**src/rtl/stage_sequencer_pkg.sv**
```systemverilog
// Shared constants for the stage sequencer: PC mux select codes, RV32I opcodes,
// FSM state type and opcode classification helpers.
package stage_sequencer_pkg;

  localparam int unsigned SEL_PC_WIDTH = 3;

  typedef enum logic [SEL_PC_WIDTH-1:0] {
    PC_SEL_PLUS4  = 3'd0,
    PC_SEL_BRANCH = 3'd1,
    PC_SEL_JALR   = 3'd2,
    PC_SEL_MTVEC  = 3'd3,
    PC_SEL_MEPC   = 3'd4
  } pc_sel_e;

  localparam logic [6:0] OP_LUI      = 7'b0110111;
  localparam logic [6:0] OP_AUIPC    = 7'b0010111;
  localparam logic [6:0] OP_JAL      = 7'b1101111;
  localparam logic [6:0] OP_JALR     = 7'b1100111;
  localparam logic [6:0] OP_BRANCH   = 7'b1100011;
  localparam logic [6:0] OP_LOAD     = 7'b0000011;
  localparam logic [6:0] OP_STORE    = 7'b0100011;
  localparam logic [6:0] OP_IMM      = 7'b0010011;
  localparam logic [6:0] OP_OP       = 7'b0110011;
  localparam logic [6:0] OP_MISC_MEM = 7'b0001111;
  localparam logic [6:0] OP_SYSTEM   = 7'b1110011;

  localparam logic [31:0] EBREAK_INSTR = 32'h0010_0073;

  typedef enum logic [2:0] {
    ST_FETCH,
    ST_EXEC,
    ST_MEM_WAIT,
    ST_COMMIT,
    ST_HALT
  } state_e;

  function automatic logic opcode_legal(input logic [6:0] op);
    logic legal;
    unique case (op)
      OP_LUI, OP_AUIPC, OP_JAL, OP_JALR, OP_BRANCH, OP_LOAD, OP_STORE,
      OP_IMM, OP_OP, OP_MISC_MEM, OP_SYSTEM: legal = 1'b1;
      default:                                legal = 1'b0;
    endcase
    return legal;
  endfunction

  function automatic logic opcode_is_mem(input logic [6:0] op);
    return (op == OP_LOAD) || (op == OP_STORE);
  endfunction

endpackage

```
**src/rtl/stage_sequencer_watchdog.sv**
```systemverilog
// Memory-wait watchdog: 8-bit cycle counter that flags the last permitted
// MEM_WAIT cycle so the sequencer can abandon a hung memory access.
module seq_watchdog
  import stage_sequencer_pkg::*;
#(
  parameter int unsigned LIMIT = 16
) (
  input  logic clk,
  input  logic rst,
  input  logic clear,
  input  logic enable,
  output logic expire
);

  logic [7:0] tmo_cnt;

  always_ff @(posedge clk) begin
    if (rst || clear) begin
      tmo_cnt <= '0;
    end else if (enable) begin
      tmo_cnt <= tmo_cnt + 8'd1;
    end
  end

  assign expire = enable && (tmo_cnt == 8'(LIMIT - 1));

endmodule

```
**src/rtl/stage_sequencer.sv**
```systemverilog
// Multi-cycle control FSM for the 3-stage core: FETCH, EXEC, optional MEM_WAIT,
// COMMIT, plus HALT with run/step debug control, retire counter and watchdog.
module stage_sequencer
  import stage_sequencer_pkg::*;
#(
  parameter logic [31:0] RESET_PC     = 32'h0,
  parameter int unsigned MEM_TIMEOUT  = 16,
  parameter bit          START_HALTED = 1'b0
) (
  input  logic                    clk,
  input  logic                    rst,
  input  logic                    memory_done,
  input  logic [SEL_PC_WIDTH-1:0] pc_sel,
  input  logic                    br_taken,
  input  logic [31:0]             ir,
  input  logic [31:0]             next_pc,
  input  logic                    halt_req,
  input  logic                    run_req,
  input  logic                    step_req,
  output logic                    c_fetch_stall,
  output logic [SEL_PC_WIDTH-1:0] c_pc_sel,
  output logic                    c_br_taken,
  output logic [31:0]             c_next_pc,
  output logic                    halted,
  output logic                    retire,
  output logic [31:0]             instret,
  output logic                    err_timeout,
  output logic                    err_illegal
);

  state_e                  state;
  logic [31:0]             pc_q;
  logic [SEL_PC_WIDTH-1:0] sel_q;
  logic                    taken_q;
  logic                    step_q;
  logic                    wd_expire;

  seq_watchdog #(
    .LIMIT(MEM_TIMEOUT)
  ) u_watchdog (
    .clk    (clk),
    .rst    (rst),
    .clear  (state != ST_MEM_WAIT),
    .enable (state == ST_MEM_WAIT),
    .expire (wd_expire)
  );

  // Only COMMIT lets the datapath PC advance; every other state recirculates pc_q.
  assign c_next_pc = (state == ST_COMMIT) ? next_pc : pc_q;
  assign c_pc_sel  = sel_q;

  // Registered outputs are assigned for the state being entered, so they are
  // valid throughout that state rather than one cycle late.
  always_ff @(posedge clk) begin
    if (rst) begin
      state         <= START_HALTED ? ST_HALT : ST_FETCH;
      pc_q          <= RESET_PC;
      sel_q         <= PC_SEL_PLUS4;
      taken_q       <= 1'b0;
      step_q        <= 1'b0;
      c_fetch_stall <= 1'b1;
      c_br_taken    <= 1'b0;
      halted        <= START_HALTED;
      retire        <= 1'b0;
      instret       <= '0;
      err_timeout   <= 1'b0;
      err_illegal   <= 1'b0;
    end else begin
      pc_q          <= c_next_pc;
      c_fetch_stall <= 1'b1;
      c_br_taken    <= 1'b0;
      halted        <= 1'b0;
      retire        <= 1'b0;

      unique case (state)
        ST_FETCH: begin
          state <= ST_EXEC;
        end

        ST_EXEC: begin
          sel_q   <= pc_sel;
          taken_q <= br_taken;
          if (!opcode_legal(ir[6:0])) begin
            err_illegal <= 1'b1;
            state       <= ST_HALT;
            halted      <= 1'b1;
          end else if (opcode_is_mem(ir[6:0])) begin
            state <= ST_MEM_WAIT;
          end else begin
            state      <= ST_COMMIT;
            c_br_taken <= br_taken;
          end
        end

        ST_MEM_WAIT: begin
          if (memory_done) begin
            state      <= ST_COMMIT;
            c_br_taken <= taken_q;
          end else if (wd_expire) begin
            err_timeout <= 1'b1;
            state       <= ST_HALT;
            halted      <= 1'b1;
          end
        end

        ST_COMMIT: begin
          retire  <= 1'b1;
          instret <= instret + 32'd1;
          if (halt_req || step_q || (ir == EBREAK_INSTR)) begin
            state  <= ST_HALT;
            halted <= 1'b1;
          end else begin
            state         <= ST_FETCH;
            c_fetch_stall <= 1'b0;
          end
        end

        ST_HALT: begin
          if (run_req) begin
            step_q        <= 1'b0;
            err_timeout   <= 1'b0;
            err_illegal   <= 1'b0;
            state         <= ST_FETCH;
            c_fetch_stall <= 1'b0;
          end else if (step_req) begin
            step_q        <= 1'b1;
            state         <= ST_FETCH;
            c_fetch_stall <= 1'b0;
          end else begin
            halted <= 1'b1;
          end
        end

        default: begin
          state  <= ST_HALT;
          halted <= 1'b1;
        end
      endcase
    end
  end

endmodule

```
**config.mk**
```make
export PLATFORM = asap7
export DESIGN_NAME = stage_sequencer
export DESIGN_NICKNAME = d
export VERILOG_FILES = /design/src/rtl/stage_sequencer_pkg.sv /design/src/rtl/stage_sequencer_watchdog.sv /design/src/rtl/stage_sequencer.sv
export SDC_FILE = /design/constraint.sdc
export NUM_CORES = 1
export LEC_CHECK = 0
export BUFFER_PORTS_ARGS = -buffer_cell BUFx2_ASAP7_75t_R
export CORE_MARGIN = 0.5
export CORE_UTILIZATION = 46
export CORNER = WC
export DETAILED_ROUTE_END_ITERATION = 16
export MAX_ROUTING_LAYER = M5
export PLACE_DENSITY_LB_ADDON = 0.25
export SLEW_MARGIN = 20
export SYNTH_ARGS = -nofsm -noshare
export SYNTH_HDL_FRONTEND = slang
export SYNTH_HIERARCHICAL = 1
export SYNTH_MINIMUM_KEEP_SIZE = 0
export SYNTH_SLANG_ARGS = --single-unit
```
**constraint.sdc**
```tcl
# times in ps, capacitances in fF
create_clock -name clk -period 1110 [get_ports clk]
set_input_delay 0 -clock clk [delete_from_list [all_inputs] [get_ports clk]]
set_output_delay 0 -clock clk [all_outputs]
set_load 10 [all_outputs]
```
# [Word level (Yosys, flattened, before mapping)]
# Cells that the tools add are included.
[word_totals] reg_bits=86 word_cells=86
[op_classes] addsub=2 n_eq_ne=24 muxes=33 n_reduce_logical=14
[ops] operator="adder 32 x 1 -> 32 bit (second input constant)" n=1
[ops] operator="== test 32 x 21 -> 1 bit (second input constant)" n=1
[ops] operator="2-to-1 mux 32 bit" n=1
[ops] operator="== test 7 bit (second input constant)" n=4
[ops] operator="== test 7 x 6 -> 1 bit (second input constant)" n=3
[ops] operator="2-to-1 mux 1 bit" n=20
[ops] operator="2-to-1 mux 3 bit" n=6
[ops] operator="case mux 3 bit (5 select lines)" n=1
[ops] operator="== test 7 x 5 -> 1 bit (second input constant)" n=2
[ops] operator="OR reduction 11 bit" n=1
[ops] operator="adder 8 x 1 -> 8 bit (second input constant)" n=1
[ops] operator="== test 8 x 4 -> 1 bit (second input constant)" n=1
[ops] operator="inequality test 2 bit (second input constant)" n=4
[ops] operator="case mux 1 bit (2 select lines)" n=4
[ops] operator="== test 7 x 2 -> 1 bit (second input constant)" n=1
[ops] operator="== test 7 x 4 -> 1 bit (second input constant)" n=1
[ops] operator="== test 3 x 2 -> 1 bit (second input constant)" n=2
[ops] operator="inequality test 3 bit (second input constant)" n=2
[ops] operator="nonzero test 2 bit" n=3
[ops] operator="case mux 1 bit (5 select lines)" n=1
[ops] operator="logical OR 1 bit" n=4
[ops] operator="AND reduction 2 bit" n=2
[ops] operator="AND reduction 4 bit" n=1
[ops] operator="== test 3 x 1 -> 1 bit (second input constant)" n=1
[ops] operator="other kinds (5)" n=5

# [Longest topological paths before layout]
# Gate-level depths: netlist (run 1).
[logic_depth] word_depth=7 depth_mapped=11

# [Hierarchy]
# Netlist (run 1), hierarchy kept.
[by_module_without_submodules] mod="stage_sequencer" instances=1 cells_per_inst=450 area_each_um2=56.293
[by_module_without_submodules] mod="seq_watchdog" instances=1 cells_per_inst=37 area_each_um2=5.132

# [Least setup slack after synthesis (run 1)]
# No wires, ideal clock.
[synth_timing] path_kind="reg-to-reg" from="reg state[1]" to="reg halted" t_arrival_ps=523.1 slack_ps=557.0 stages_incl_launch_ff=12 n_path_buf=1 synth_period_minus_slack_ps=553.0 cell_sequence="DFFHQNx1 INVx1 AND3x1 BUFx2 INVx1 OR5x1 INVx1 AND5x1 AND3x1 OAI21x1 OA31x2 AOI21x1"
[synth_between] elab_chain_cells=5
[synth_rtl] item="from (decl)" line="stage_sequencer.sv:31" text="state_e state;"
[synth_rtl] item="from (signal assigned)" line="stage_sequencer.sv:56" text="state <= START_HALTED ? ST_HALT : ST_FETCH;"
[synth_rtl] item="== test 3 x 2 -> 1 bit" line="stage_sequencer.sv:44" text=".enable (state == ST_MEM_WAIT),"
[synth_rtl] item="logical AND 1 bit" line="stage_sequencer_watchdog.sv:25" text="assign expire = enable && (tmo_cnt == 8'(LIMIT - 1));"
[synth_rtl] item="named net wd_expire" line="stage_sequencer.sv:36" text="logic wd_expire;"
[synth_rtl] item="2-to-1 mux 1 bit" line="stage_sequencer.sv:99" text="end else if (wd_expire) begin"
[synth_rtl] item="2-to-1 mux 1 bit" line="stage_sequencer.sv:96" text="if (memory_done) begin"
[synth_rtl] item="case mux 1 bit (5 select lines)" line="stage_sequencer.sv:75" text="unique case (state)"
[synth_rtl] item="to (signal assigned)" line="stage_sequencer.sv:72" text="halted <= 1'b0;"
[synth_rtl] item="to (signal assigned)" line="stage_sequencer.sv:86" text="halted <= 1'b1;"
[synth_rtl] item="to (signal assigned)" line="stage_sequencer.sv:102" text="halted <= 1'b1;"
[synth_rtl] item="to (decl)" line="stage_sequencer.sv:24" text="output logic halted,"
# The timed path passes the listed nets, and every way through them passes these cells.
# A chain may end at the register's enable or synchronous reset.

# [Worst setup path in the final report (run 1)]
# Same ends and word-level chain as after synthesis.

==> impl_metrics.ini, run 1 <==
[place]
port-buffer-count = 146
place.gp.congestion = 0.580
place_inst = 693
dpl_worst_slack_ps = 531
hpwl_um = 901

[global_route]
grtUsageTotal_pct = 13.0
grt_pass1_wl_mm = 2.11
grt.overflow.total = 0
grt_pass1_vias = 4887
grt_max_degree = 65

[finish]
syn_to_final_growth_pct = 30.9
layoutNonFillerInstCount = 792
drive_gt1_share_pct = 51.7
antenna_cells = 0
nets = 777

[synthesis]
ys_types = 34
synth_adder_area_share_pct = 0
synthFlopType = DFFHQNx1
synthCells = 487
synth_nets = 561
synth_compound_area_share_pct = 15.3
synth_area_um2 = 61.4
async_reset_ff_share_pct = 0
synth_comb_area_leader = simple AND/OR/NAND/NOR gates
synth_xor_area_share_pct = 3.96
ys_ff_latch = 86
synth_area_per_cell_um2 = 0.126
synth-simple-area-share_pct = 32.3
synth_seq_area_share_pct = 40.8
ys_warn_count = 33

[drt]
wl_m3_um = 606
vias_per_cell = 6.40
wl_per_cell_um = 1.64
dr.pass1.iters = 4
ant_nets = 0
vias = 5068
drt_iter0_markers = 103
wl_mm = 1.30
wl_m2_um = 519
wl_m4_um = 107
post-route-drc-count = 0

[floorplan]
die_area_um2 = 158
start_util_pct = 47.1
core_um2 = 130
die_h_um = 12.6
ioPinCount = 147
fp.dieW_um = 12.6
rows = 42

[power]
leakagePower_nw = 1130
irDropWorstVdd_mv = 0.663
fin_total_pwr_mw = 0.136
p_per_area_nw_per_um2 = 1700

[setup_path]
crit_slowest_cell = DFFHQNx1
start_kind = flip-flop
cp_common_cell = INVx1
crit_path_start = state[1]
arrival_ps = 664
crit_buf_inv = 3
crit_chain = INVx1 > AND3x1 > INVx1 > OR5x1 > INVx1 > AND5x1 > AND3x1 > OAI21x1 > OA31x2 > AOI21x1
required_ps = 1180
crit_family = simple AND/OR/NAND/NOR gates
crit_fanout = 7
critPathMaxStageDelay_ps = 116
setup.worst_path.end_class = flip-flop
path_class = reg -> reg
r2r-start = state[1]

[timing]
setup_viol = 0
setup_tns_ps = 0
slew_headroom_pct = 41.6
period_needed_ps = 594
finalCritPeriodShare_pct = 53.5
drv_slew = 0
tightest_slew_ps = 187
timing.hold.ws_ps = 7.07
finalClockSkew_ps = 6.52
max_clock_freq_mhz = 1680
finalHoldViolations = 0
rsz0062_at_grt = no
layout_setup_ws_ps = 516

[clocking]
cts_max_path_buffers = 2
cts_made_buffers = 9
htreeDepth = 3
clk_pin_slew_ps = 39
clkSinkCount = 86
worstSkewPairLatency_ps = 94
cts_tree = done
cts.repair.resized = 0
cts_root_buf = BUFx4

[min_path]
hold_path_class = in -> reg
worstHoldStart = ir[3]

[status]
status = finished clean

[job]
maxCapViolCount = 0
-- synthesized netlist by cell type, drive strengths merged, types with 2 or more instances --
library cell  count  area [um2]
NOR3              2       0.321
OA21             16        1.63
DFFHQN           86        25.1
XNOR2            14        2.27
AO21             36        3.15
OA211             7       0.816
OR4              18        1.88
NAND2            14        1.22
OA31              5        1.09
AND2             51        4.52
AOI21             5       0.583
OAI21            13        1.52
OR3              31        2.71
BUF              26        2.03
OR5              15        1.79
INV              61        2.68
OR2              15        1.31
NOR2             36        3.15
AND5              3       0.350
AND3             24        2.14
AND4              4       0.408
-- cell families after synthesis --
group | after synthesis
simple gates | 213
buf+inv | 87
compound gates | 86
flops | 86
xor+xnor | 15
-- placed cells by master (no fill, tap or decap), drive strengths merged --
| cell type | netlist | routed |
|---|---|---|
| XOR2 | 1 | 1 |
| NOR3 | 2 | 2 |
| AOI211 | 1 | 1 |
| OR4 | 18 | 18 |
| OA22 | 1 | 1 |
| OA21 | 16 | 16 |
| NAND2 | 14 | 14 |
| DFFHQN | 86 | 86 |
| AO221 | 1 | 1 |
| OA211 | 7 | 7 |
| AND2 | 51 | 51 |
| AO22 | 1 | 1 |
| OAI21 | 13 | 13 |
| OR3 | 31 | 31 |
| INV | 61 | 65 |
| AOI21 | 5 | 5 |
| BUF | 26 | 243 |
| AND5 | 3 | 3 |
| NOR2 | 36 | 36 |
| AO21 | 36 | 36 |
| AND4 | 4 | 4 |
| AND3 | 24 | 24 |
| XNOR2 | 14 | 14 |
| OR2 | 15 | 15 |
| OA31 | 5 | 5 |
| OR5 | 15 | 15 |
-- sequential cells by signal, summed over array words and instances (netlist names) --
register,cells
state,3
pc_q,32
halted,1
c_pc_sel,3
c_fetch_stall,1
u_watchdog/tmo_cnt,8
c_br_taken,1
err_timeout,1
instret,32
step_q,1
retire,1
err_illegal,1
taken_q,1
-- routing by layer --
layer,global-route usage [%],part of all wire (%)
M2,23.0,40
M3,19.0,47
M4,2.53,8.3
M5,4.52,4.8
M6,-,0
M7,-,0
-- report_power, final --
part	switching (mW)	internal [mW]	leakage (nW)
clock	0.0247	0.0179	27.6
combinational	0.00943	0.00903	888
sequential	0.000760	0.0735	218
-- metrics by stage --
stage               utilization (%)  instance area [um2]
global route                   61.6                 80.4
global placement               55.7                 72.7
CTS                            61.5                 80.3
floorplan                         -                 61.4
finish                         61.6                 80.4
detailed placement             55.7                 72.7
-- final cells by class --
type                       instances  area [um2]
tap                               84        2.45
multi-input combinational        314        31.6
clock buffer                      12        1.31
clock inverter                     4       0.350
timing repair buffer             231        16.9
fill                             661        50.0
sequential                        86        25.1
inverter                          61        2.70
-- worst min-delay path, delay by kind of cell --
family | cells | cell delay, ps
buffers and inverters | 1 | 26
AO/OA/AOI/OAI | 3 | 97
-- worst paths after layout --
check             slack [ps]                     to  cells after the start
setup reg to reg         516                 halted                     10
hold / removal             7               state[2]                      4
setup / recovery         516                 halted                     10
hold reg to reg          101  u_watchdog/tmo_cnt[7]                      2
-- repair_timing --
action,in CTS,in global routing
setup buffers,0,0
endpoints found under the setup margin,0,0
hold buffers,81,2
hold endpoints to repair,45,2
No activity file was read; power rests on OpenSTA's default activity.
==> run 2: changes to the inputs <==
Clock period 1110 ps to 539 ps, I/O delays scaled along.
==> run 2 against run 1 <==
Effect of this change:
- clock-buffer cell count decreased by 1
- register-to-register slack lost 500 ps
- die area unchanged
- core utilization increased by 0.99 points
- clock power up 110%
- sequential share of layout area is 0.50 points lower
- critical path type is now reg -> out
- flip-flop and latch count unchanged
- sequential power rose by 100%
- via count is 1.4% higher
- first-iteration DRC count down 28%
- non-clock buffer count grew 10
- worst setup slack worse by 500 ps
==> impl_metrics.ini, run 2 (synthesis gave the netlist of run 1 again) <==
[drt]
wl_mm = 1.30
vias = 5137
post-route-drc-count = 0
wl_per_cell_um = 1.61
drt_iter0_markers = 74
ant_nets = 0
dr.pass1.iters = 4
vias_per_cell = 6.41

[setup_path]
reg2reg_to = state[2]
crit_fanout = 28
reg2reg_depth = 11
cp_common_cell = BUFx2
arrival_ps = 520
rrSetupSlack_ps = 20
crit_family = buffers and inverters
crit_slowest_cell = DFFHQNx1
crit_buf_inv = 4
crit_chain = BUFx2 > INVx1 > AND3x2 > BUFx10 > NOR2x1 > AO21x1 > BUFx2
critPathMaxStageDelay_ps = 86
path_class = reg -> out
setup.worst_path.end_class = output port
start_kind = flip-flop
required_ps = 539
r2r-start = state[1]

[finish]
nFillCells = 660
final_common_cell = BUFx2
nets = 787
fin_area_um2 = 81.7
utilization_pct = 62.6
layout_common_cells = BUFx2, DFFHQNx1, INVx1, AND2x2
top_regs = instret x32, pc_q x32, u_watchdog/tmo_cnt x8
layoutNonFillerInstCount = 802
antenna_cells = 0
syn_to_final_growth_pct = 33.0
drive_gt1_share_pct = 52.8

[floorplan]
die_h_um = 12.6
rows = 42
fp.dieW_um = 12.6
core_um2 = 130
start_util_pct = 47.1
ioPinCount = 147
die_area_um2 = 158

[clocking]
cts_made_buffers = 9
postCtsSetupBuffers = 0
clkSinkCount = 86
cts_tree = done
clk_pin_slew_ps = 40
htreeDepth = 3
cts_max_path_buffers = 2
cts_root_buf = BUFx4
worstSkewPairLatency_ps = 94

[timing]
finalHoldViolations = 0
rsz0062_at_grt = yes
drv_slew = 0
finalCritPeriodShare_pct = 96.5
setup_tns_ps = 0
finalClockSkew_ps = 6.70
tightest_slew_ps = 141
max_clock_freq_mhz = 1920
setup_viol = 0
slew_headroom_pct = 55.8
period_needed_ps = 520

[min_path]
worstHoldStart = pc_sel[0]
hold_path_class = in -> reg
hold_depth = 4
worstHoldEndpoint = c_pc_sel[0]

[place]
hpwl_um = 887
place.gp.congestion = 0.583
place_inst = 702
dpl-instance-area_um2 = 73.6
port-buffer-count = 146

[job]
maxCapViolCount = 0

[power]
leakagePower_nw = 1170
switching_power_mw = 0.0706
p_per_area_nw_per_um2 = 3440
p_seq_share_pct = 54.2
combPwrFrac_pct = 14.5
irDropWorstVdd_mv = 1.52
switching_share_pct = 25.1
p_int_mw = 0.210
fin_total_pwr_mw = 0.281
p_clk_share_pct = 31.4

[global_route]
grtUsageTotal_pct = 13.1
grt_pass1_vias = 4944
grt_pass1_wl_mm = 2.13
grt_max_degree = 49
grt.overflow.total = 0

[status]
status = finished clean
run 2: changes by cell type in the layout (fill, tap and decap cells not counted), sizes merged:
cell  before  now
INV       65   66
BUF      243  252
run 2: metal layers:
| metal | vias up | routed length [um] | track usage [%] | part of all wire (%) |
|---|---|---|---|---|
| M2 | 2631 | 499 | 22.3 | 39 |
| M3 | 324 | 627 | 20.0 | 48 |
| M1 | 2083 | - | - | - |
| M5 | 0 | 66 | 4.32 | 5.1 |
| M6 | 0 | 0 | - | 0 |
| M7 | - | 0 | - | 0 |
| M4 | 99 | 101 | 2.78 | 7.8 |
run 2: worst reg2reg max path, delay by kind of cell, from the launching register on:
kind,cells,stage delay (ps)
and+or+nand+nor,4,227
AOI/OAI and AO/OA,3,84
buffers and inverters,4,107
DFF,1,87
run 2: metrics by stage:
step	setup slack [ps]	hold WS (ps)
2_1_floorplan	7.54	23.4
3_3_place_gp	47.5	51.1
3_5_place_dp	41.5	50.5
4_1_cts	14.0	4.27
5_1_grt	-0.384	1.55
6_report	18.7	8.18
run 2: how the worst max path moves through the flow:
| stage | slack [ps] | end | depth (start not counted) | start |
|---|---|---|---|---|
| after global placement | 47 | halted | 10 | state[1] |
| after CTS | 14 | state[2] | 11 | state[1] |
| final | 19 | c_next_pc[19] | 7 | state[0] |
| after global routing | -0.4 | c_next_pc[15] | 7 | state[0] |
| after detailed placement | 42 | state[2] | 10 | state[1] |
| after floorplan | 8 | halted | 11 | state[1] |
run 2: power groups by stage:
stage                     sequential (mW)  combinational [mW]  clock, mW
after detailed placement            0.159              0.0314          0
after global placement              0.159              0.0313          0
after CTS                           0.152              0.0397     0.0901
final                               0.152              0.0407     0.0883
after global routing                0.152              0.0423     0.0945
after floorplan                     0.159              0.0212          0
run 2: what timing repair did:
| action | 4_1_cts | 5_1_grt |
|---|---|---|
| setup endpoints to repair | 29 | 12 |
| hold endpoints to repair | 46 | 0 |
| hold buffers | 82 | 0 |
| gates resized for setup | 1 | 2 |
| pin swaps | 0 | 1 |
run 2: layout make-up:
type	count	area, um2	share of cell area, %
Clock buffer	11	1.33	1.62
Clock inverter	5	0.365	0.446
Inverter	61	2.73	3.34
Multi-Input combinational cell	314	31.8	39.0
Sequential cell	86	25.1	30.7
Tap cell	84	2.45	3.00
Timing Repair Buffer	241	17.9	21.9
==> run 3: changes to the inputs <==
Settings changed: SYNTH_HIERARCHICAL 1 to unset, SYNTH_MINIMUM_KEEP_SIZE 0 to unset.
==> run 3 against run 2 <==
Effect of this change:
- sequential power hardly changed
- core utilization shrank 0.77 points
- worst hold slack worse by 3.8 ps
- cell count down 1.1%
- global-route usage down 0.21 points
- fmax rose by 1.3%
- largest cell class unchanged
==> impl_metrics.ini, run 3 <==
[clocking]
clk_pin_slew_ps = 38
cts_tree = done
cts_max_path_buffers = 2
worstSkewPairLatency_ps = 93
htreeDepth = 3
clkSinkCount = 86
cts_root_buf = BUFx4
cts_made_buffers = 9

[floorplan]
core_um2 = 130
die_area_um2 = 158
die_h_um = 12.6
rows = 42
fp.dieW_um = 12.6
ioPinCount = 147
start_util_pct = 47.3

[min_path]
worstHoldEndpoint = c_fetch_stall
hold_depth = 4
hold_path_class = in -> reg
worstHoldStart = ir[2]

[finish]
drive_gt1_share_pct = 51.2
seq_area_um2 = 25.1
syn_to_final_growth_pct = 30.8
multi_input_area_um2 = 31.6
top_regs = instret x32, pc_q x32, u_watchdog.tmo_cnt x8
nets = 778
utilization_pct = 61.9
layout_common_cells = BUFx2, DFFHQNx1, INVx1, AND2x2, NOR2x1
final_common_cell = BUFx2
nFillCells = 655
antenna_cells = 0

[status]
status = finished clean

[setup_path]
reg2reg_to = instret[22]
start_kind = flip-flop
rrSetupSlack_ps = 74
cp_common_cell = BUFx2
arrival_ps = 514
path_class = reg -> out
reg2reg_depth = 5
r2r-start = instret[6]
crit_slowest_cell = DFFHQNx1
crit_path_start = state[2]
crit_fanout = 17
crit_family = buffers and inverters
setup.worst_path.end_class = output port
critPathMaxStageDelay_ps = 92
crit_chain = BUFx2 > AND3x2 > BUFx10 > BUFx6f > NOR2x1 > AO21x1 > BUFx2
crit_buf_inv = 4
required_ps = 539

[place]
port-buffer-count = 146
hpwl_um = 907
place.gp.congestion = 0.613

[timing]
tightest_slew_ps = 216
finalCritPeriodShare_pct = 95.3
finalHoldViolations = 0
finalClockSkew_ps = 6.54
slew_headroom_pct = 32.4
setup_viol = 0
drv_slew = 0
period_needed_ps = 514
max_clock_freq_mhz = 1950
rsz0062_at_grt = no
setup_tns_ps = 0

[drt]
wl_mm = 1.30
vias = 5132
dr.pass1.iters = 4
wl_per_cell_um = 1.64
ant_nets = 0
vias_per_cell = 6.47
post-route-drc-count = 0
drt_iter0_markers = 97

[global_route]
grt_max_degree = 44
grtUsageTotal_pct = 12.9
grt.overflow.total = 0
grt_pass1_wl_mm = 2.11
grt_pass1_vias = 4997

[synthesis]
synth_seq_area_share_pct = 40.7
synth_area_leaders = DFFHQNx1, AND2x2, NOR2x1
synthCells = 493
synthFlopType = DFFHQNx1
ys_ff_latch = 86
ys_types = 35
synth_area_um2 = 61.7
synth_top_area_share_pct = 40.7
synth_area_per_cell_um2 = 0.125
synthTopCellsByCount = DFFHQNx1, INVx1, AND2x2, NOR2x1, AO21x1
async_reset_ff_share_pct = 0
synth_nets = 567
synth_top_area_cell = DFFHQNx1
ys_warn_count = 1
yosysMostFrequentCell = DFFHQNx1

[power]
p_per_area_nw_per_um2 = 3590
irDropWorstVdd_mv = 1.47
leakagePower_nw = 1150

[job]
maxCapViolCount = 0
==> run 3: worst max-delay path by stage <==
| stage | depth (start not counted) | slack [ps] | endpoint |
|---|---|---|---|
| after floorplan | 7 | 66 | pc_q[25] |
| after global placement | 5 | 91 | instret[26] |
| after detailed placement | 5 | 81 | instret[22] |
| after CTS | 7 | 2 | c_next_pc[16] |
| after global routing | 7 | 6 | c_next_pc[14] |
| final | 7 | 25 | c_next_pc[16] |
==> run 3: timing repair <==
| action | CTS | global route |
|---|---|---|
| cloned | 0 | 1 |
| setup buffers | 0 | 0 |
| hold endpoints to repair | 44 | 1 |
| resized for setup | 2 | 3 |
| setup endpoints to repair | 8 | 17 |
| hold buffers | 78 | 1 |
==> run 3: metrics by stage <==
step                      worst slack, ps  cells  hold WS, ps  total power, mW  instance area (um2)
after global placement               91.4    697         43.8            0.202                 73.0
final                                25.4    793         4.37            0.289                 80.7
after floorplan                      66.1    493         22.8            0.192                 61.7
after CTS                            2.18    791        0.540            0.290                 80.4
after detailed placement             81.4    697         45.0            0.202                 73.0
after global routing                 5.94    793         1.15            0.298                 80.7
==> run 3: cells by family (layout without fill, tap and decap cells) <==
group	after synthesis	in the layout	synth area share [%]
buffers and inverters	89	305	8.13
DFF	86	86	40.7
AOI/OAI and AO/OA	91	91	16.0
xor gates and xnor gates	11	11	2.88
and+or+nand+nor	216	216	32.4
==> run 3: final cells by class <==
type	instances	area share (%)
sequential	86	31.1
clock inverter	2	0.217
clock buffer	14	1.81
timing repair buffer	233	21.6
multi-input combinational	318	39.2
inverter	56	3.07
tap	84	3.04
==> run 3: power breakdown <==
group          internal, mW  leakage (nW)  switching (mW)  total (mW)
Sequential            0.153           218         0.00149       0.155
Combinational        0.0229           906          0.0251      0.0489
Clock                0.0380          26.6          0.0476      0.0856
Total                 0.214          1150          0.0741       0.289
==> run 3: routing by layer <==
layer,wire length (um),track usage (%),vias to the layer above
M1,-,-,2075
M2,501,21.5,2672
M6,0,-,0
M4,106,2.76,77
M5,62,4.42,0
M3,633,19.9,308
M7,0,-,-
==> run 3: worst register-to-register path, stage delays in order, from the launching register on <==
cell and delay (ps):
DFFHQNx1 105, OR4x2 89, OR5x1 94, OR3x2 81, OR4x1 63, AND3x2 30
